### config.mk
export PLATFORM = asap7
export DESIGN_NAME = uart_boot_loader_p
export DESIGN_NICKNAME = d
export VERILOG_FILES = /design/src/rtl/uart_boot_loader_p.sv
export SDC_FILE = /design/constraint.sdc
export NUM_CORES = 1
export LEC_CHECK = 0
export ABC_AREA = 1
export BUFFER_PORTS_ARGS = -buffer_cell BUFx3_ASAP7_75t_R
export CAP_MARGIN = 20
export CORE_UTILIZATION = 30
export CORNER = WC
export CTS_BUF_LIST = BUFx8_ASAP7_75t_R
export CTS_CLUSTER_DIAMETER = 20
export DETAILED_ROUTE_END_ITERATION = 10
export GPL_ROUTABILITY_DRIVEN = 0
export PLACE_DENSITY_LB_ADDON = 0.15
export RECOVER_POWER = 50
export SYNTH_ARGS = -nofsm -noshare
export SYNTH_HDL_FRONTEND = slang
export SYNTH_SLANG_ARGS = --single-unit
### constraint.sdc
# times in ps, capacitances in fF
create_clock -name clk -period 1440 [get_ports clk]
set_clock_uncertainty 5 [all_clocks]
set_input_delay 144 -clock clk [delete_from_list [all_inputs] [get_ports clk]]
set_output_delay 144 -clock clk [all_outputs]
set_load 1 [all_outputs]
### src/rtl/uart_boot_loader_p.sv
// UART boot loader: receives a RAM image over rx, writes it word by word, verifies an
// 8-bit additive checksum, answers ACK/NAK on tx, and can dump the RAM back on request.
module uart_boot_loader_p #(
  parameter int CLKS_PER_BIT = 87,
  parameter int DATA_W       = 8,
  parameter int ADR_W        = 8,
  parameter int DEPTH        = 256
) (
  input  logic              clk,
  input  logic              rst,
  input  logic              ce,
  input  logic              rx,
  output logic              tx,
  input  logic              scan_memory,
  output logic              boot,
  input  logic [DATA_W-1:0] ram_out,
  output logic              ram_rw,
  output logic              ram_enable,
  output logic [ADR_W-1:0]  ram_adr,
  output logic [DATA_W-1:0] ram_in,
  output logic              err
);

  localparam int BPW = DATA_W / 8;
  localparam int BCW = $clog2(BPW + 1);
  localparam int CW  = $clog2(CLKS_PER_BIT);
  localparam logic [CW-1:0]    LAST_CLK = CW'(CLKS_PER_BIT - 1);
  localparam logic [CW-1:0]    HALF_CLK = CW'(CLKS_PER_BIT / 2 - 1);
  localparam logic [ADR_W-1:0] LAST_ADR = ADR_W'(DEPTH - 1);
  localparam logic [BCW-1:0]   LAST_BYTE = BCW'(BPW - 1);

  typedef enum logic [3:0] {
    LOAD, CHECK, ACK_TX, NAK_TX, RUN,
    SCAN_RD, SCAN_WAIT, SCAN_CAP, SCAN_TX, SCAN_END
  } state_t;

  state_t state, state_n;

  // ---------------- receiver ----------------
  logic          rx_m, rx_s, rx_prev;
  logic          rx_busy, rx_valid, rx_ferr;
  logic [CW-1:0] rx_cnt;
  logic [3:0]    rx_bit;
  logic [7:0]    rx_shift;

  // NOTE: sequential state is assigned with <= so every flop samples pre-edge values,
  // independent of statement order inside or across always_ff blocks.
  always_ff @(posedge clk or posedge rst) begin
    if (rst) begin
      rx_m     <= 1'b1;
      rx_s     <= 1'b1;
      rx_prev  <= 1'b1;
      rx_busy  <= 1'b0;
      rx_valid <= 1'b0;
      rx_ferr  <= 1'b0;
      rx_cnt   <= '0;
      rx_bit   <= '0;
      rx_shift <= '0;
    end else if (ce) begin
      rx_m     <= rx;
      rx_s     <= rx_m;
      rx_prev  <= rx_s;
      rx_valid <= 1'b0;
      rx_ferr  <= 1'b0;
      if (!rx_busy) begin
        if (rx_prev && !rx_s) begin
          rx_busy <= 1'b1;
          rx_cnt  <= '0;
          rx_bit  <= 4'd0;
        end
      end else if (rx_cnt == ((rx_bit == 4'd0) ? HALF_CLK : LAST_CLK)) begin
        rx_cnt <= '0;
        if (rx_bit == 4'd0) begin
          if (rx_s) rx_busy <= 1'b0;  // glitch, not a real start bit
          else      rx_bit  <= 4'd1;
        end else if (rx_bit == 4'd9) begin
          rx_busy  <= 1'b0;
          rx_valid <= rx_s;
          rx_ferr  <= !rx_s;
        end else begin
          rx_shift <= {rx_s, rx_shift[7:1]};
          rx_bit   <= rx_bit + 4'd1;
        end
      end else begin
        rx_cnt <= rx_cnt + 1'b1;
      end
    end
  end

  // ---------------- transmitter ----------------
  logic          tx_busy, tx_start;
  logic [7:0]    tx_data;
  logic [9:0]    tx_shift;
  logic [CW-1:0] tx_cnt;
  logic [3:0]    tx_bit;

  // The shift register idles all-ones, so tx is high whenever no frame is in flight.
  always_ff @(posedge clk or posedge rst) begin
    if (rst) begin
      tx_shift <= '1;
      tx_busy  <= 1'b0;
      tx_cnt   <= '0;
      tx_bit   <= '0;
    end else if (ce) begin
      if (tx_start && !tx_busy) begin
        tx_shift <= {1'b1, tx_data, 1'b0};
        tx_busy  <= 1'b1;
        tx_cnt   <= '0;
        tx_bit   <= 4'd0;
      end else if (tx_busy) begin
        if (tx_cnt == LAST_CLK) begin
          tx_cnt   <= '0;
          tx_shift <= {1'b1, tx_shift[9:1]};
          if (tx_bit == 4'd9) tx_busy <= 1'b0;
          else                tx_bit  <= tx_bit + 4'd1;
        end else begin
          tx_cnt <= tx_cnt + 1'b1;
        end
      end
    end
  end

  assign tx = tx_shift[0];

  // ---------------- loader control ----------------
  logic [BCW-1:0]    byte_cnt, scan_bcnt;
  logic [ADR_W-1:0]  word_idx, scan_idx;
  logic [7:0]        checksum;
  logic [DATA_W-1:0] word_buf, new_word, scan_buf;
  logic              scan_q, scan_q2, scan_from_run;
  logic              scan_ok, last_byte;

  assign last_byte = (byte_cnt == LAST_BYTE);
  assign new_word  = (word_buf >> 8) | (DATA_W'(rx_shift) << (DATA_W - 8));
  // A byte completing this cycle takes precedence over a scan request.
  assign scan_ok   = scan_q && !scan_q2 && !rx_valid && !tx_busy &&
                     (state == RUN ||
                      (state == LOAD && byte_cnt == '0 && word_idx == '0));
  assign boot      = (state != RUN);

  always_ff @(posedge clk or posedge rst) begin
    if (rst)     state <= LOAD;
    else if (ce) state <= state_n;
  end

  // NOTE: every output of this block gets a default first, so no path leaves a
  // signal unassigned and no latch is inferred.
  always_comb begin
    state_n  = state;
    tx_start = 1'b0;
    tx_data  = 8'h00;
    case (state)
      LOAD: begin
        if (rx_valid && last_byte && word_idx == LAST_ADR) state_n = CHECK;
        else if (scan_ok)                                  state_n = SCAN_RD;
      end
      CHECK: begin
        if (rx_valid) begin
          tx_start = 1'b1;
          if (rx_shift == checksum) begin
            tx_data = 8'h06;
            state_n = ACK_TX;
          end else begin
            tx_data = 8'h15;
            state_n = NAK_TX;
          end
        end
      end
      ACK_TX:    if (!tx_busy) state_n = RUN;
      NAK_TX:    if (!tx_busy) state_n = LOAD;
      RUN:       if (scan_ok)  state_n = SCAN_RD;
      SCAN_RD:   state_n = SCAN_WAIT;
      SCAN_WAIT: state_n = SCAN_CAP;
      SCAN_CAP:  state_n = SCAN_TX;
      SCAN_TX: begin
        if (!tx_busy) begin
          tx_start = 1'b1;
          tx_data  = scan_buf[7:0];
          // Prefetch the next word while the last byte of this one is on the wire.
          if (scan_bcnt == LAST_BYTE)
            state_n = (scan_idx == LAST_ADR) ? SCAN_END : SCAN_RD;
        end
      end
      SCAN_END:  if (!tx_busy) state_n = scan_from_run ? RUN : LOAD;
      default:   state_n = LOAD;
    endcase
  end

  always_ff @(posedge clk or posedge rst) begin
    if (rst) begin
      byte_cnt      <= '0;
      word_idx      <= '0;
      checksum      <= '0;
      word_buf      <= '0;
      scan_q        <= 1'b0;
      scan_q2       <= 1'b0;
      scan_from_run <= 1'b0;
      scan_idx      <= '0;
      scan_bcnt     <= '0;
      scan_buf      <= '0;
      ram_enable    <= 1'b0;
      ram_rw        <= 1'b0;
      ram_adr       <= '0;
      ram_in        <= '0;
      err           <= 1'b0;
    end else if (ce) begin
      scan_q     <= scan_memory;
      scan_q2    <= scan_q;
      ram_enable <= 1'b0;
      case (state)
        LOAD: begin
          if (rx_valid) begin
            checksum <= checksum + rx_shift;
            word_buf <= new_word;
            if (last_byte) begin
              byte_cnt   <= '0;
              ram_enable <= 1'b1;
              ram_rw     <= 1'b1;
              ram_adr    <= word_idx;
              ram_in     <= new_word;
              if (word_idx != LAST_ADR) word_idx <= word_idx + 1'b1;
            end else begin
              byte_cnt <= byte_cnt + 1'b1;
            end
          end else if (scan_ok) begin
            scan_from_run <= 1'b0;
            scan_idx      <= '0;
          end
        end
        CHECK: begin
          if (rx_valid) begin
            if (rx_shift == checksum) begin
              err <= 1'b0;
            end else begin
              err      <= 1'b1;
              word_idx <= '0;
              byte_cnt <= '0;
              checksum <= '0;
            end
          end
        end
        RUN: begin
          if (scan_ok) begin
            scan_from_run <= 1'b1;
            scan_idx      <= '0;
          end
        end
        SCAN_RD: begin
          ram_enable <= 1'b1;
          ram_rw     <= 1'b0;
          ram_adr    <= scan_idx;
        end
        SCAN_CAP: begin
          scan_buf  <= ram_out;
          scan_bcnt <= '0;
        end
        SCAN_TX: begin
          if (!tx_busy) begin
            scan_buf  <= scan_buf >> 8;
            scan_bcnt <= scan_bcnt + 1'b1;
            if (scan_bcnt == LAST_BYTE && scan_idx != LAST_ADR) scan_idx <= scan_idx + 1'b1;
          end
        end
        default: ;
      endcase
      if (rx_ferr) err <= 1'b1;
    end
  end

endmodule

### asap7_excerpts/config.mk
# Some lines of asap7/config.mk
# The design's config.mk overrides what is set with ?=.
export DONT_USE_CELLS          = *x1p*_ASAP7* *xp*_ASAP7*
export DONT_USE_CELLS          += SDF* ICG*
export IO_PLACER_H             ?= M4
export IO_PLACER_V             ?= M5
export PLACE_DENSITY ?= 0.60
export MIN_ROUTING_LAYER       ?= M2
export MIN_CLK_ROUTING_LAYER   ?= M4
export MAX_ROUTING_LAYER       ?= M7
### asap7_excerpts/tech.lef
# Some lines of asap7/lef/asap7_tech_1x_201209.lef
LAYER M2
  TYPE ROUTING ;
  DIRECTION HORIZONTAL ;
  WIDTH 0.018 ;
  PITCH 0.045 0.036 ;
END M2
LAYER M3
  TYPE ROUTING ;
  DIRECTION VERTICAL ;
  PITCH 0.036 ;
  WIDTH 0.018 ;
END M3
LAYER M4
  TYPE ROUTING ;
  DIRECTION HORIZONTAL ;
  PITCH 0.048 ;
  WIDTH 0.024 ;
END M4
LAYER M5
  TYPE ROUTING ;
  DIRECTION VERTICAL ;
  PITCH 0.048 ;
  WIDTH 0.024 ;
END M5
LAYER M6
  TYPE ROUTING ;
  DIRECTION HORIZONTAL ;
  PITCH 0.064 ;
  WIDTH 0.032 ;
END M6
LAYER M7
  TYPE ROUTING ;
  DIRECTION VERTICAL ;
  PITCH 0.064 ;
  WIDTH 0.032 ;
  TYPE ROUTING ;
  DIRECTION VERTICAL ;
END M7
# Some lines of asap7/lef/asap7sc7p5t_28_R_1x_220121a.lef
SITE asap7sc7p5t
  CLASS CORE ;
  SIZE 0.054 BY 0.270 ;
END asap7sc7p5t
### asap7_excerpts/setRC.tcl
# Some lines of asap7/setRC.tcl
# Resistance in kohm and capacitance in fF, per um of wire. Final timing uses extracted values instead.
set_layer_rc -layer M2 -resistance 4.62311E-02 -capacitance 1.84542E-01
set_layer_rc -layer M3 -resistance 3.63251E-02 -capacitance 1.53955E-01
set_layer_rc -layer M4 -resistance 2.03083E-02 -capacitance 1.89434E-01
set_layer_rc -layer M5 -resistance 1.93005E-02 -capacitance 1.71593E-01
set_layer_rc -layer M6 -resistance 1.18619E-02 -capacitance 1.76146E-01
set_layer_rc -layer M7 -resistance 1.25311E-02 -capacitance 1.47030E-01
set_wire_rc -signal -resistance 3.23151E-02 -capacitance 1.73323E-01
set_wire_rc -clock -resistance 5.13971E-02 -capacitance 1.44549E-01
### asap7_excerpts/cells.lib
/* Excerpt of the cell library that the flow read, with its values unchanged. Cells: for some kinds
   of gate, the type with the most instances after synthesis of the first run. Some cells of the
   worst setup path after synthesis of the first run are included. Some of that path's arcs have
   their delay table, in full. Where several tables fit an arc's edges, the slowest sets its delay;
   tables that set no delay on this path are left out. Units and nominal conditions, the same in
   each file, are given once. Other cells, attributes and tables are omitted. */
/* asap7/lib/NLDM/asap7sc7p5t_INVBUF_RVT_SS_nldm_220122.lib.gz */
library (asap7sc7p5t_INVBUF_RVT_SS_nldm_211120) {
  delay_model : table_lookup;
  capacitive_load_unit (1,ff);
  leakage_power_unit : "1pW";
  time_unit : "1ps";
  voltage_unit : "1V";
  input_threshold_pct_fall : 50;
  input_threshold_pct_rise : 50;
  nom_temperature : 100;
  nom_voltage : 0.63;
  output_threshold_pct_fall : 50;
  output_threshold_pct_rise : 50;
  slew_lower_threshold_pct_fall : 10;
  slew_lower_threshold_pct_rise : 10;
  slew_upper_threshold_pct_fall : 90;
  slew_upper_threshold_pct_rise : 90;
  operating_conditions (PVT_0P63V_100C) {
    process : 1;
    temperature : 100;
    voltage : 0.63;
  }
  lu_table_template (delay_template_7x7_x1) {
    variable_1 : input_net_transition;
    variable_2 : total_output_net_capacitance;
  }
  cell (BUFx6f_ASAP7_75t_R) {
    area : 0.1458;
    pin (Y) {
      direction : output;
      function : "A";
      max_capacitance : 184.32;
      timing () {
        related_pin : "A";
        timing_sense : positive_unate;
        timing_type : combinational;
        cell_rise (delay_template_7x7_x1) {
          index_1 ("5, 10, 20, 40, 80, 160, 320");
          index_2 ("2.88, 5.76, 11.52, 23.04, 46.08, 92.16, 184.32");
          values ( \
            "20.5335, 24.3213, 31.0418, 43.7513, 68.6791, 118.332, 217.476", \
            "22.4354, 26.2877, 32.9521, 45.683, 70.6435, 120.283, 219.439", \
            "26.0903, 29.8465, 36.5101, 49.2132, 74.2049, 123.891, 223.056", \
            "32.6793, 36.4116, 43.1712, 55.8653, 80.8319, 130.511, 229.672", \
            "41.9632, 45.89, 52.7456, 65.4894, 90.5078, 140.126, 239.295", \
            "55.0518, 59.2984, 66.3618, 79.146, 104.113, 153.693, 252.871", \
            "72.2747, 77.3622, 84.9622, 97.9026, 122.668, 172.183, 271.924" \
          );
        }
      }
    }
    pin (A) {
      direction : input;
      capacitance : 1.11924;
      rise_capacitance : 1.11924;
      fall_capacitance : 1.11802;
    }
  }
  cell (INVx1_ASAP7_75t_R) {
    area : 0.04374;
    leakage_power () {
      value : 707.158;
    }
    pin (Y) {
      direction : output;
      function : "!A";
      max_capacitance : 46.08;
    }
    pin (A) {
      direction : input;
      capacitance : 0.578766;
      rise_capacitance : 0.578766;
      fall_capacitance : 0.578112;
    }
  }
}
/* asap7/lib/NLDM/asap7sc7p5t_OA_RVT_SS_nldm_211120.lib.gz */
library (asap7sc7p5t_OA_RVT_SS_nldm_211120) {
  lu_table_template (delay_template_7x7_x1) {
    variable_1 : input_net_transition;
    variable_2 : total_output_net_capacitance;
  }
  cell (OAI21x1_ASAP7_75t_R) {
    area : 0.11664;
    pin (Y) {
      direction : output;
      function : "(!A1 * !A2) + (!B)";
      max_capacitance : 46.08;
      timing () {
        related_pin : "B";
        timing_sense : negative_unate;
        timing_type : combinational;
        when : "(!A1 * A2)";
        cell_fall (delay_template_7x7_x1) {
          index_1 ("5, 10, 20, 40, 80, 160, 320");
          index_2 ("0.72, 1.44, 2.88, 5.76, 11.52, 23.04, 46.08");
          values ( \
            "11.4153, 14.6976, 21.1678, 33.7366, 58.9104, 109.034, 209.31", \
            "12.956, 16.2643, 22.6897, 35.372, 60.4675, 110.628, 210.918", \
            "16.2831, 19.6217, 26.0018, 38.6751, 63.8983, 114.026, 214.193", \
            "21.2404, 25.5968, 32.918, 45.6785, 70.674, 120.624, 220.797", \
            "27.8851, 33.9448, 43.7124, 59.3138, 84.8061, 134.846, 234.697", \
            "37.1255, 45.199, 58.4517, 79.5789, 112.051, 162.29, 262.003", \
            "50.0386, 60.8046, 78.3693, 106.97, 150.131, 216.462, 319.775" \
          );
        }
      }
    }
    pin (A1) {
      direction : input;
      capacitance : 1.02824;
      rise_capacitance : 1.02824;
      fall_capacitance : 1.01848;
    }
    pin (A2) {
      direction : input;
      capacitance : 0.874367;
      rise_capacitance : 0.874367;
      fall_capacitance : 0.872499;
    }
    pin (B) {
      direction : input;
      capacitance : 1.16756;
      rise_capacitance : 1.16664;
      fall_capacitance : 1.16756;
    }
  }
}
/* asap7/lib/NLDM/asap7sc7p5t_SEQ_RVT_SS_nldm_220123.lib */
library (asap7sc7p5t_SEQ_RVT_SS_nldm_220123) {
  cell (DFFASRHQNx1_ASAP7_75t_R) {
    area : 0.37908;
    leakage_power () {
      value : 4004.39;
    }
    pin (QN) {
      direction : output;
      function : "IQN";
      max_capacitance : 46.08;
    }
    pin (CLK) {
      direction : input;
      capacitance : 0.433982;
      rise_capacitance : 0.433982;
      fall_capacitance : 0.433396;
    }
    pin (D) {
      direction : input;
      capacitance : 0.527811;
      rise_capacitance : 0.527811;
      fall_capacitance : 0.521693;
    }
    pin (RESETN) {
      direction : input;
      capacitance : 0.704025;
      rise_capacitance : 0.704025;
      fall_capacitance : 0.701066;
    }
    pin (SETN) {
      direction : input;
      capacitance : 1.02641;
      rise_capacitance : 1.02641;
      fall_capacitance : 1.0259;
    }
    ff (IQN,IQNN) {
      clear : "!SETN";
      clocked_on : "CLK";
      next_state : "!D";
      preset : "!RESETN";
    }
  }
}
/* asap7/lib/NLDM/asap7sc7p5t_SIMPLE_RVT_SS_nldm_211120.lib.gz */
library (asap7sc7p5t_SIMPLE_RVT_SS_nldm_211120) {
  cell (NAND2x1_ASAP7_75t_R) {
    area : 0.08748;
    leakage_power () {
      value : 1019.9;
    }
    pin (Y) {
      direction : output;
      function : "(!A) + (!B)";
      max_capacitance : 46.08;
    }
    pin (A) {
      direction : input;
      capacitance : 0.924899;
      rise_capacitance : 0.924899;
      fall_capacitance : 0.89242;
    }
    pin (B) {
      direction : input;
      capacitance : 0.924444;
      rise_capacitance : 0.924352;
      fall_capacitance : 0.924444;
    }
  }
  cell (NOR2x1_ASAP7_75t_R) {
    area : 0.08748;
    leakage_power () {
      value : 1352.53;
    }
    pin (Y) {
      direction : output;
      function : "(!A * !B)";
      max_capacitance : 46.08;
    }
    pin (A) {
      direction : input;
      capacitance : 0.940205;
      rise_capacitance : 0.913092;
      fall_capacitance : 0.940205;
    }
    pin (B) {
      direction : input;
      capacitance : 0.955654;
      rise_capacitance : 0.955654;
      fall_capacitance : 0.953931;
    }
  }
}
---- Cells and area after synthesis of the first run, for the excerpt's cell types ----
cells by type
  cell type         count  area of all instances (um2)
  NOR2x1            125    10.935
  NAND2x1           119    10.410
  INVx1             119    5.205
  DFFASRHQNx1       105    39.803
  OAI21x1           57     6.648
  BUFx6f            2      0.292
  other types (24)  269    30.312
  all cells         796    103.605

---- Worst setup path after synthesis of the first run, arc by arc ----
No wires, ideal clock.
start of the path
  path kind ............................... register to register
  clock arrival at the launching flip-flop .. 0.0 ps
arc by arc
  cell type    arc        edge in and out  input slew (ps)  load (fF)  arc delay (ps)  arrival at the output (ps)
  DFFASRHQNx1  CLK -> QN  rise -> fall     0.0              5.39       120.0           120.0
  NAND2x2      B -> Y     fall -> rise     83.6             2.07       35.2            155.2
  INVx2        A -> Y     rise -> fall     40.1             3.32       24.2            179.4
  NAND2x2      B -> Y     fall -> rise     25.4             5.51       33.3            212.7
  OAI21x1      B -> Y     rise -> fall     54.4             3.19       38.3            251.0
  OAI21x1      A2 -> Y    fall -> rise     45.2             7.15       66.3            317.3
  NOR2x2       A -> Y     rise -> fall     113.7            9.32       68.7            386.0
  INVx3        A -> Y     fall -> rise     74.6             1.99       23.8            409.8
  BUFx6f       A -> Y     rise -> rise     29.2             9.23       36.9            446.7
  OAI21x1      A2 -> Y    rise -> fall     28.2             1.91       22.2            469.0
  NAND2x2      B -> Y     fall -> rise     32.3             0.53       17.5            486.5
end of the path
  arrival time ............................ 486.5 ps
  required time ........................... 1398.6 ps
  setup slack ............................. 912.1 ps

==> metrics.cfg, run 1 <==
[status]
status=complete, but fails checks
violations=max-slew violations

[drt]
routed_via_density=6.14
drc=0
wl_per_cell_um=1.81
postRouteAntennaNets=0
firstDrtPassIters=3
m3WireLength_um=920
routed_wl_um=1930
dr_wl_m4_um=91
m2_length_um=894
vias=6567
drt_iter0_drc=192

[yosys]
ys_seq_area_share_pct=38.4
yosys_most_used_dff=DFFASRHQNx1
avgSynthCellArea_um2=0.130
synth.top_cells.by_area=DFFASRHQNx1, NOR2x1, NAND2x1
yosysWarnings=1
ys_seq_elements=105
synth-async-reset-ratio_pct=100
ys_types=30
synth_area_leader_cell=DFFASRHQNx1
netlist_instances=796
yosysTopAreaCellShare_pct=38.4
syn_area_um2=104

[global_routing]
grt_pass1_wl_um=3090
grt_max_degree=59
grt_usage_pct=5.64
gr-total-overflow=0
first_global_vias=5976

[timing]
setup_violations=0
fmax_mhz=1300
slew_viol_final=108
finalHoldViolations=0
slew_headroom_pct=-113
finalCritPeriodShare_pct=53.5
tightestPinTransition_ps=682
rsz0062_at_grt=false
fin_tns_setup_ps=0
final.min_clock_period_ps=771

[power_and_ir_drop]
powerDensity_mw_per_mm2=2010
ir_worst_vdd_mv=0.661
leakagePower_nw=1160

[critical_path]
criticalPathCategory=input port to asynchronous set/reset pin
required_ps=1448
critPathMaxFanout=58
worst_setup_path_start_kind=input port
crit_path_end_kind=asynchronous set/reset pin
worstPathArrival_ps=779

[floorplan]
start_util_pct=30.5
die_x_um=20.6
die-height_um=20.6
ios=34
die_area_um2=424
row_count=68
core_um2=340

[final_layout]
drive_gt1_share_pct=15.9
layout_common_cells=NOR2x1, INVx1, NAND2x1, DFFASRHQNx1, TIEHIx1
nets=942
instances_no_fill=1069
layout_commonest_cell=NOR2x1
area_growth_pct=11.6
diodes=0
n_fill_cell=1733

[clock_network]
cts_setup_buffers=0
cts_resized=0
cts_tree=built
cts_sinks=105
root_buffer=BUFx8
cts_hold_buf=0
cts_inserted_buffers=9
clkLatencyLatePin_ps=82
clk_pin_slew_ps=29
clockBufferDepth=2
h-tree-depth=3

[placement]
portBuffers=33
place_hpwl_um=1400
post-place-cells=1053

[run]
maxCapViolations=0

[worst_hold_path]
worstHoldPathType=input port to flop

## cells by family (layout without fill, tap and decap cells)
group	Yosys count	after routing	synth area share, %
compound gates	169	169	17.7
buf+inv	145	178	6.95
xor+xnor	31	31	4.80
flops	105	105	38.4
fa+ha+maj	3	3	0.450
other cells	1	105	0.0422
simple gates	342	342	31.6
## flip-flops by register name, indices dropped and copies added (netlist names), 4 cells and up
| register | cells |
|---|---|
| rx_cnt | 7 |
| tx_cnt | 7 |
| new_word | 8 |
| tx_shift | 9 |
| rx_bit | 4 |
| ram_adr | 8 |
| state | 4 |
| tx_bit | 4 |
| scan_buf | 8 |
| word_idx | 8 |
| ram_in | 8 |
| checksum | 8 |
| scan_idx | 8 |
## synth_stat cells, types with 5 or more instances
library cell and count:
AND2x2 30, XOR2x2 22, INVx1 119, NAND2x1 119, NAND3x1 19, AND3x1 18, AOI22x1 6, INVx2 7
NAND2x2 5, AO21x1 49, NOR2x1 125, OAI22x1 5, BUFx2 12, XNOR2x2 9, OA21x2 17, NOR3x1 11
DFFASRHQNx1 105, OR3x1 6, OAI21x1 57, AOI21x1 35
## final cells by class
class / instances / area [µm²] / share of cell area, %
repair buffers: 35 / 2.93 / 2.53
inverters: 127 / 5.69 / 4.92
clock inverters: 7 / 0.554 / 0.479
tie cells: 105 / 4.59 / 3.97
clock buffers: 9 / 1.57 / 1.36
well taps: 136 / 3.97 / 3.43
multi-input cells: 545 / 56.6 / 48.9
flip-flops and latches: 105 / 39.8 / 34.4
## metal layers
metal  vias up  share of wire, %  track usage [%]
M1        2649                 -                -
M2        3722                46             14.2
M3         174                48             10.8
M4          22               4.7             1.46
M5           0               1.2             1.06
M6           0                 0                0
M7           -                 0                0
## power by group
| group | internal, mW | switching (mW) | leakage [nW] |
|---|---|---|---|
| Clock | 0.0184 | 0.0246 | 38.2 |
| Sequential | 0.0718 | 0.0142 | 223 |
| Combinational | 0.0413 | 0.0613 | 897 |
## metrics by stage
stage | hold slack (ps) | worst slack (ps) | power, mW | util, % | instance area [µm²]
final | 82.0 | 669 | 0.233 | 34.0 | 116
after global routing | 77.6 | 616 | 0.244 | 34.0 | 116
after CTS | 76.9 | 738 | 0.236 | 34.1 | 116
after detailed placement | 84.9 | 741 | 0.192 | 33.4 | 114
after global placement | 84.4 | 753 | 0.193 | 33.4 | 114
after floorplan | 78.8 | 621 | 0.178 | - | 108
## critical path: stages
cell and delay, ps:
BUFx2 23, INVx1 282, BUFx2 284
## final timing paths
path | from | endpoint | slack (ps) | depth (start not counted)
max | rst | tx_shift[7]$_DFFE_PP1P_ | 669 | 3
min | rx | rx_m$_DFFE_PP1P_ | 82 | 2
max reg2reg | state[1]$_DFFE_PP0P_ | tx_bit[1]$_DFFE_PP0P_ | 740 | 9
min reg2reg | tx_shift[8]$_DFFE_PP1P_ | tx_shift[8]$_DFFE_PP1P_ | 85 | 1
max in group clk | state[1]$_DFFE_PP0P_ | tx_bit[1]$_DFFE_PP0P_ | 740 | 9
min in group asynchronous | rst | ram_in[0]$_DFFE_PP0P_ | 245 | 2
No activity file was read; power rests on OpenSTA's default activity.
==> inputs of run 2 (changes only) <==
clock period = 694 ps   (was 1440 ps; I/O delays follow)
==> metrics.cfg, run 2 (same netlist as run 1, synthesis figures left out) <==
[drt]
dr_wl_m4_um=77  ; was 91 µm
postRouteAntennaNets=0  ; unchanged
m2_length_um=893  ; was 894 µm
m3WireLength_um=928  ; was 920 µm
vias=6565  ; was 6567
routed_wl_um=1920  ; was 1930 µm
firstDrtPassIters=4  ; was 3
drt_iter0_drc=103  ; was 192
drc=0  ; unchanged
routed_via_density=6.09  ; was 6.14
wl_per_cell_um=1.78  ; was 1.81 µm

[final_layout]
area_growth_pct=12.4  ; was 11.6%
diodes=0  ; unchanged
layout_common_cells=NOR2x1, INVx1, NAND2x1, DFFASRHQNx1, TIEHIx1  ; unchanged
layout_commonest_cell=NOR2x1  ; unchanged
largest_register_ffs=9  ; unchanged
drive_gt1_share_pct=16.6  ; was 15.9%
nets=951  ; was 942
regMostFlops=tx_shift  ; unchanged
final_core_utilization_pct=34.2  ; was 34.0%

[floorplan]
start_util_pct=30.5  ; unchanged
ios=34  ; unchanged
die-height_um=20.6  ; unchanged
core_um2=340  ; unchanged
row_count=68  ; unchanged
die_area_um2=424  ; unchanged
die_x_um=20.6  ; unchanged

[power_and_ir_drop]
ir_worst_vdd_mv=1.19  ; was 0.661 mV
leakagePower_nw=1170  ; was 1160 nW
powerDensity_mw_per_mm2=4160  ; was 2010 mW/mm²

[critical_path]
crit_path_end_kind=flop  ; was asynchronous set/reset pin
crit_path_top_delay_cell=DFFASRHQNx1  ; was BUFx2
reg2reg_slack_ps=111  ; was 740 ps
worstPathArrival_ps=632  ; was 779 ps
criticalPathCategory=flop to flop  ; was input port to asynchronous set/reset pin
cp_slowest_stage_delay_ps=131  ; was 284 ps
path_cells=INVx2, NOR2x1, NAND2x1, OAI21x1, NAND2x1, INVx2, OR3x1, OAI21x1  ; was BUFx2, INVx1, BUFx2
required_ps=742  ; was 1448 ps
worst_setup_path_start_kind=flop  ; was input port
critPathMaxFanout=11  ; was 58

[timing]
fmax_mhz=1710
slew_headroom_pct=32.7  ; was -113%
final.min_clock_period_ps=583
slew_viol_final=0  ; was 108
setup_violations=0  ; unchanged
finalHoldViolations=0  ; unchanged
rsz0062_at_grt=false  ; unchanged
finalCritPeriodShare_pct=84.1
tightestPinTransition_ps=215  ; was 682 ps
fin_tns_setup_ps=0  ; unchanged

[worst_hold_path]
worstHoldPathType=input port to flop  ; unchanged

[clock_network]
h-tree-depth=3  ; unchanged
cts_resized=0  ; unchanged
cts_tree=built  ; unchanged
cts_setup_buffers=0  ; unchanged
cts_inserted_buffers=9  ; unchanged
cts_hold_buf=0  ; unchanged
clk_pin_slew_ps=28  ; was 29 ps
clkLatencyLatePin_ps=83  ; was 82 ps
cts_sinks=105  ; unchanged
clockBufferDepth=2  ; unchanged
root_buffer=BUFx8  ; unchanged

[global_routing]
gr-total-overflow=0  ; unchanged
first_global_vias=6175  ; was 5976
grt_usage_pct=5.66  ; was 5.64%
grt_max_degree=67  ; was 59
grt_pass1_wl_um=3090  ; about the same

[placement]
portBuffers=33  ; unchanged
place_hpwl_um=1430  ; was 1400 µm

[run]
maxCapViolations=0  ; unchanged

[status]
status=completed  ; was complete, but fails checks

run 2: layout make-up:
| cell class | count | area [µm²] |
|---|---|---|
| fill | 1739 | 224 |
| tap | 136 | 3.97 |
| clock inverter | 5 | 0.262 |
| clock buffer | 11 | 1.92 |
| inverter | 127 | 5.74 |
| sequential | 105 | 39.8 |
| timing repair buffer | 44 | 3.60 |
| multi-input combinational | 545 | 56.6 |
| tie | 105 | 4.59 |
run 2: path summary, 6_finish.rpt:
kind,start,endpoint,cells past startpoint
max in group asynchronous,rst,scan_idx[3]$_DFFE_PP0P_,3
min in group asynchronous,rst,rx_bit[2]$_DFFE_PP0P_,2
setup / recovery,state[1]$_DFFE_PP0P_,tx_bit[2]$_DFFE_PP0P_,8
hold reg to reg,rx_s$_DFFE_PP1P_,rx_valid$_DFFE_PP0P_,1
setup reg to reg,state[1]$_DFFE_PP0P_,tx_bit[2]$_DFFE_PP0P_,8
hold / removal,scan_memory,scan_q$_DFFE_PP0P_,2
run 2: worst max-delay path: cells and delay by family (launching register included):
family          cells  cell delay [ps]
compound gates      2               76
buf+inv             2               95
flops               1              131
simple gates        4              245
run 2: per-layer routing:
metal | part of all wire [%] | vias up | global-route usage (%)
M5 | 1.0 | 0 | 0.911
M1 | - | 2667 | -
M4 | 4.0 | 20 | 1.83
M3 | 48 | 131 | 11.1
M2 | 47 | 3747 | 13.8
M7 | 0 | - | 0
M6 | 0 | 0 | 0
run 2: where the power goes:
part	internal [mW]	switching (mW)
logic	0.0871	0.127
clock network	0.0434	0.0471
registers	0.149	0.0298
total	0.279	0.204
run 2: through the flow:
stage	worst slack (ps)	power, mW	cell area (µm²)	hold WS, ps	instances
floorplan	166	0.368	108	74.3	900
CTS	104	0.491	117	4.10	1078
global route	79.4	0.509	116	1.75	1078
detailed placement	105	0.400	114	85.8	1062
global placement	120	0.400	114	87.6	1062
finish	111	0.485	116	6.99	1078
==> inputs of run 3 (changes only) <==
ABC_AREA = 0   (was 1)
clock period = 490 ps   (was 694 ps; I/O delays follow)
==> metrics.cfg, run 3 <==
[power_and_ir_drop]
ir_worst_vdd_mv=2.50  ; was 1.19 mV
leakagePower_nw=1190  ; was 1170 nW
pwr-share-comb_pct=45.7  ; was 44.4%
clockPowerShare_pct=16.7  ; was 18.7%
p_seq_share_pct=37.6  ; was 36.9%
powerDensity_mw_per_mm2=7620  ; was 4160 mW/mm²
p_int_mw=0.525  ; was 0.279 mW
power_mw=0.834  ; was 0.485 mW
p_sw_mw=0.308  ; was 0.204 mW
switching_share_pct=36.9  ; was 42.1%

[floorplan]
row_count=63  ; was 68
die_x_um=19.3  ; was 20.6 µm
start_util_pct=30.6  ; was 30.5%
ios=34  ; unchanged
die-height_um=19.3  ; was 20.6 µm
die_area_um2=373  ; was 424 µm²
core_um2=294  ; was 340 µm²

[worst_hold_path]
hold_path_depth=3  ; was 2
worstHoldStart=ram_out[1]  ; was scan_memory
worstHoldPathType=input port to flop  ; unchanged

[clock_network]
root_buffer=BUFx8  ; unchanged
clk_pin_slew_ps=31  ; was 28 ps
clockBufferDepth=2  ; unchanged
cts_sinks=105  ; unchanged
cts_tree=built  ; unchanged
clkLatencyLatePin_ps=84  ; was 83 ps
h-tree-depth=3  ; unchanged
cts_inserted_buffers=9  ; unchanged

[yosys]
yosysWarnings=1  ; unchanged
synth_fa_ha_area_share_pct=0.955  ; was 0.450%
avgSynthCellArea_um2=0.137  ; was 0.130 µm²
synth.top_cells.by_area=DFFASRHQNx1, AO21x1, OA21x2  ; was DFFASRHQNx1, NOR2x1, NAND2x1
synth-xor-area-share_pct=2.69  ; was 4.80%
synthMostInstantiatedCell=DFFASRHQNx1  ; was NOR2x1
synth_compound_area_share_pct=24.2  ; was 17.7%
ys_types=41  ; was 30
ys_seq_area_share_pct=44.2  ; was 38.4%
synth-async-reset-ratio_pct=100  ; unchanged
netlist_instances=655  ; was 796
ys_seq_elements=105  ; unchanged
synth_comb_area_leader=compound AO/OA/AOI/OAI gates  ; was simple AND/OR/NAND/NOR gates
syn_area_um2=90.1  ; was 104 µm²
ys_top_cells_by_count=DFFASRHQNx1, INVx1, AO21x1, OA21x2, NAND2x1  ; was NOR2x1, INVx1, NAND2x1, DFFASRHQNx1, OAI21x1
yosys_most_used_dff=DFFASRHQNx1  ; unchanged
synthSimpleGateAreaFrac_pct=19.9  ; was 31.6%
yosysTopAreaCellShare_pct=44.2  ; was 38.4%
synth_area_leader_cell=DFFASRHQNx1  ; unchanged

[timing]
slew_headroom_pct=19.2  ; was 32.7%
hold_ws_ps=4.47  ; was 6.99 ps
finalHoldViolations=0  ; unchanged
tightestPinTransition_ps=259  ; was 215 ps
setup_violations=1  ; was 0
slew_viol_final=0  ; unchanged
finalCritPeriodShare_pct=101  ; was 84.1%
fmax_mhz=2020  ; was 1710 MHz
fin_ws_ps=-5.54  ; was 111 ps
rsz0062_at_grt=true  ; was false
final.min_clock_period_ps=496  ; was 583 ps

[critical_path]
critPathMaxFanout=5  ; was 11
criticalPathCategory=flop to flop  ; unchanged
crit_start=new_word[1]$_DFFE_PP0P_  ; was state[1]$_DFFE_PP0P_
worst_setup_path_start_kind=flop  ; unchanged
reg2regPathDepth=9  ; was 8
required_ps=542  ; was 742 ps
worstPathArrival_ps=548  ; was 632 ps
worstReg2RegStart=new_word[1]$_DFFE_PP0P_  ; was state[1]$_DFFE_PP0P_
crit_path_end_kind=flop  ; unchanged

[drt]
postRouteAntennaNets=0  ; unchanged
drt_iter0_drc=139  ; was 103
drc=0  ; unchanged
routed_via_density=6.60  ; was 6.09
wl_per_cell_um=1.87  ; was 1.78 µm
vias=6589  ; was 6565
routed_wl_um=1870  ; was 1920 µm
firstDrtPassIters=4  ; unchanged

[placement]
place_area_um2=105  ; was 114 µm²
portBuffers=33  ; unchanged
place_hpwl_um=1390  ; was 1430 µm

[run]
maxCapViolations=0  ; unchanged

[final_layout]
regMostFlops=tx_shift  ; unchanged
largest_register_ffs=9  ; unchanged
final_area_um2=109  ; was 116 µm²
final_core_utilization_pct=37.2  ; was 34.2%
diodes=0  ; unchanged
nets=882  ; was 951
layout_common_cells=DFFASRHQNx1, TIEHIx1, BUFx2, INVx1, AO21x1  ; was NOR2x1, INVx1, NAND2x1, DFFASRHQNx1, TIEHIx1
drive_gt1_share_pct=33.7  ; was 16.6%
area_growth_pct=21.5  ; was 12.4%

[global_routing]
grt_pass1_wl_um=3020  ; was 3090 µm
grt_max_degree=51  ; was 67
grt_usage_pct=6.28  ; was 5.66%
gr-total-overflow=0  ; unchanged
first_global_vias=6258  ; was 6175

[status]
violations=negative setup slack
status=complete, but fails checks  ; was completed

## run 3: power groups by stage
stage / logic, mW / registers (mW) / clock network (mW)
3_5_place_dp: 0.372 / 0.319 / 0
3_3_place_gp: 0.370 / 0.318 / 0
5_1_grt: 0.403 / 0.318 / 0.149
6_report: 0.381 / 0.313 / 0.139
2_1_floorplan: 0.303 / 0.314 / 0
4_1_cts: 0.379 / 0.314 / 0.143
## run 3: cell type report
| type | instances | area [µm²] |
|---|---|---|
| Fill cell | 1430 | 184 |
| Multi-Input combinational cell | 422 | 43.5 |
| Sequential cell | 105 | 39.8 |
| Timing Repair Buffer | 142 | 11.3 |
| Tie cell | 105 | 4.59 |
| Inverter | 83 | 3.72 |
| Tap cell | 126 | 3.67 |
| Clock buffer | 10 | 1.75 |
| Clock inverter | 6 | 1.12 |
## run 3: through the flow
| stage | TNS [ps] | setup WS, ps | cells |
|---|---|---|---|
| after floorplan | -103 | -25.1 | 759 |
| after global placement | -7.16 | -6.52 | 967 |
| after detailed placement | -61.7 | -13.6 | 967 |
| after CTS | 0 | 0.0536 | 993 |
| after global routing | -85.4 | -19.3 | 999 |
| final | -5.54 | -5.54 | 999 |
## run 3: path summary, 6_finish.rpt
check	end	slack, ps
max	checksum[6]$_DFFE_PP0P_	-6
min	scan_buf[1]$_DFFE_PP0P_	4
max in group asynchronous	ram_adr[7]$_DFFE_PP0P_	236
min in group asynchronous	ram_in[6]$_DFFE_PP0P_	24
min reg2reg	tx_shift[3]$_DFFE_PP1P_	78
max reg2reg	checksum[6]$_DFFE_PP0P_	-6
## run 3: kinds of logic (layout without fill, tap and decap cells)
| kind of cell | count (synthesis) | after routing |
|---|---|---|
| compound gates | 204 | 204 |
| simple gates | 197 | 197 |
| buf+inv | 127 | 241 |
| flops | 105 | 105 |
| xor+xnor | 15 | 15 |
| fa+ha+maj | 6 | 6 |
| other cells | 1 | 105 |
## run 3: what timing repair did
item,4_1_cts,5_1_grt
gates resized for setup,1,13
setup endpoints to repair,17,35
setup buffers,5,5
hold endpoints to repair,8,1
hold buffers,5,1
gates cloned,0,0
pin swaps,2,16
## run 3: critical path, cell delays in order, from the launching register on
cell and delay [ps]:
DFFASRHQNx1 124, INVx2 29, FAx1 36, MAJx2 50, MAJx2 45, MAJx2 44
MAJx2 42, XNOR2x2 43, OA21x2 39, NOR2x1 15
## run 3: metal layers
layer	vias to the layer above	track usage, %	routed length [µm]
M7	-	0	0
M6	0	0	0
M5	0	1.49	38
M4	34	1.48	104
M3	257	12.9	949
M2	3742	14.6	776
M1	2556	-	-
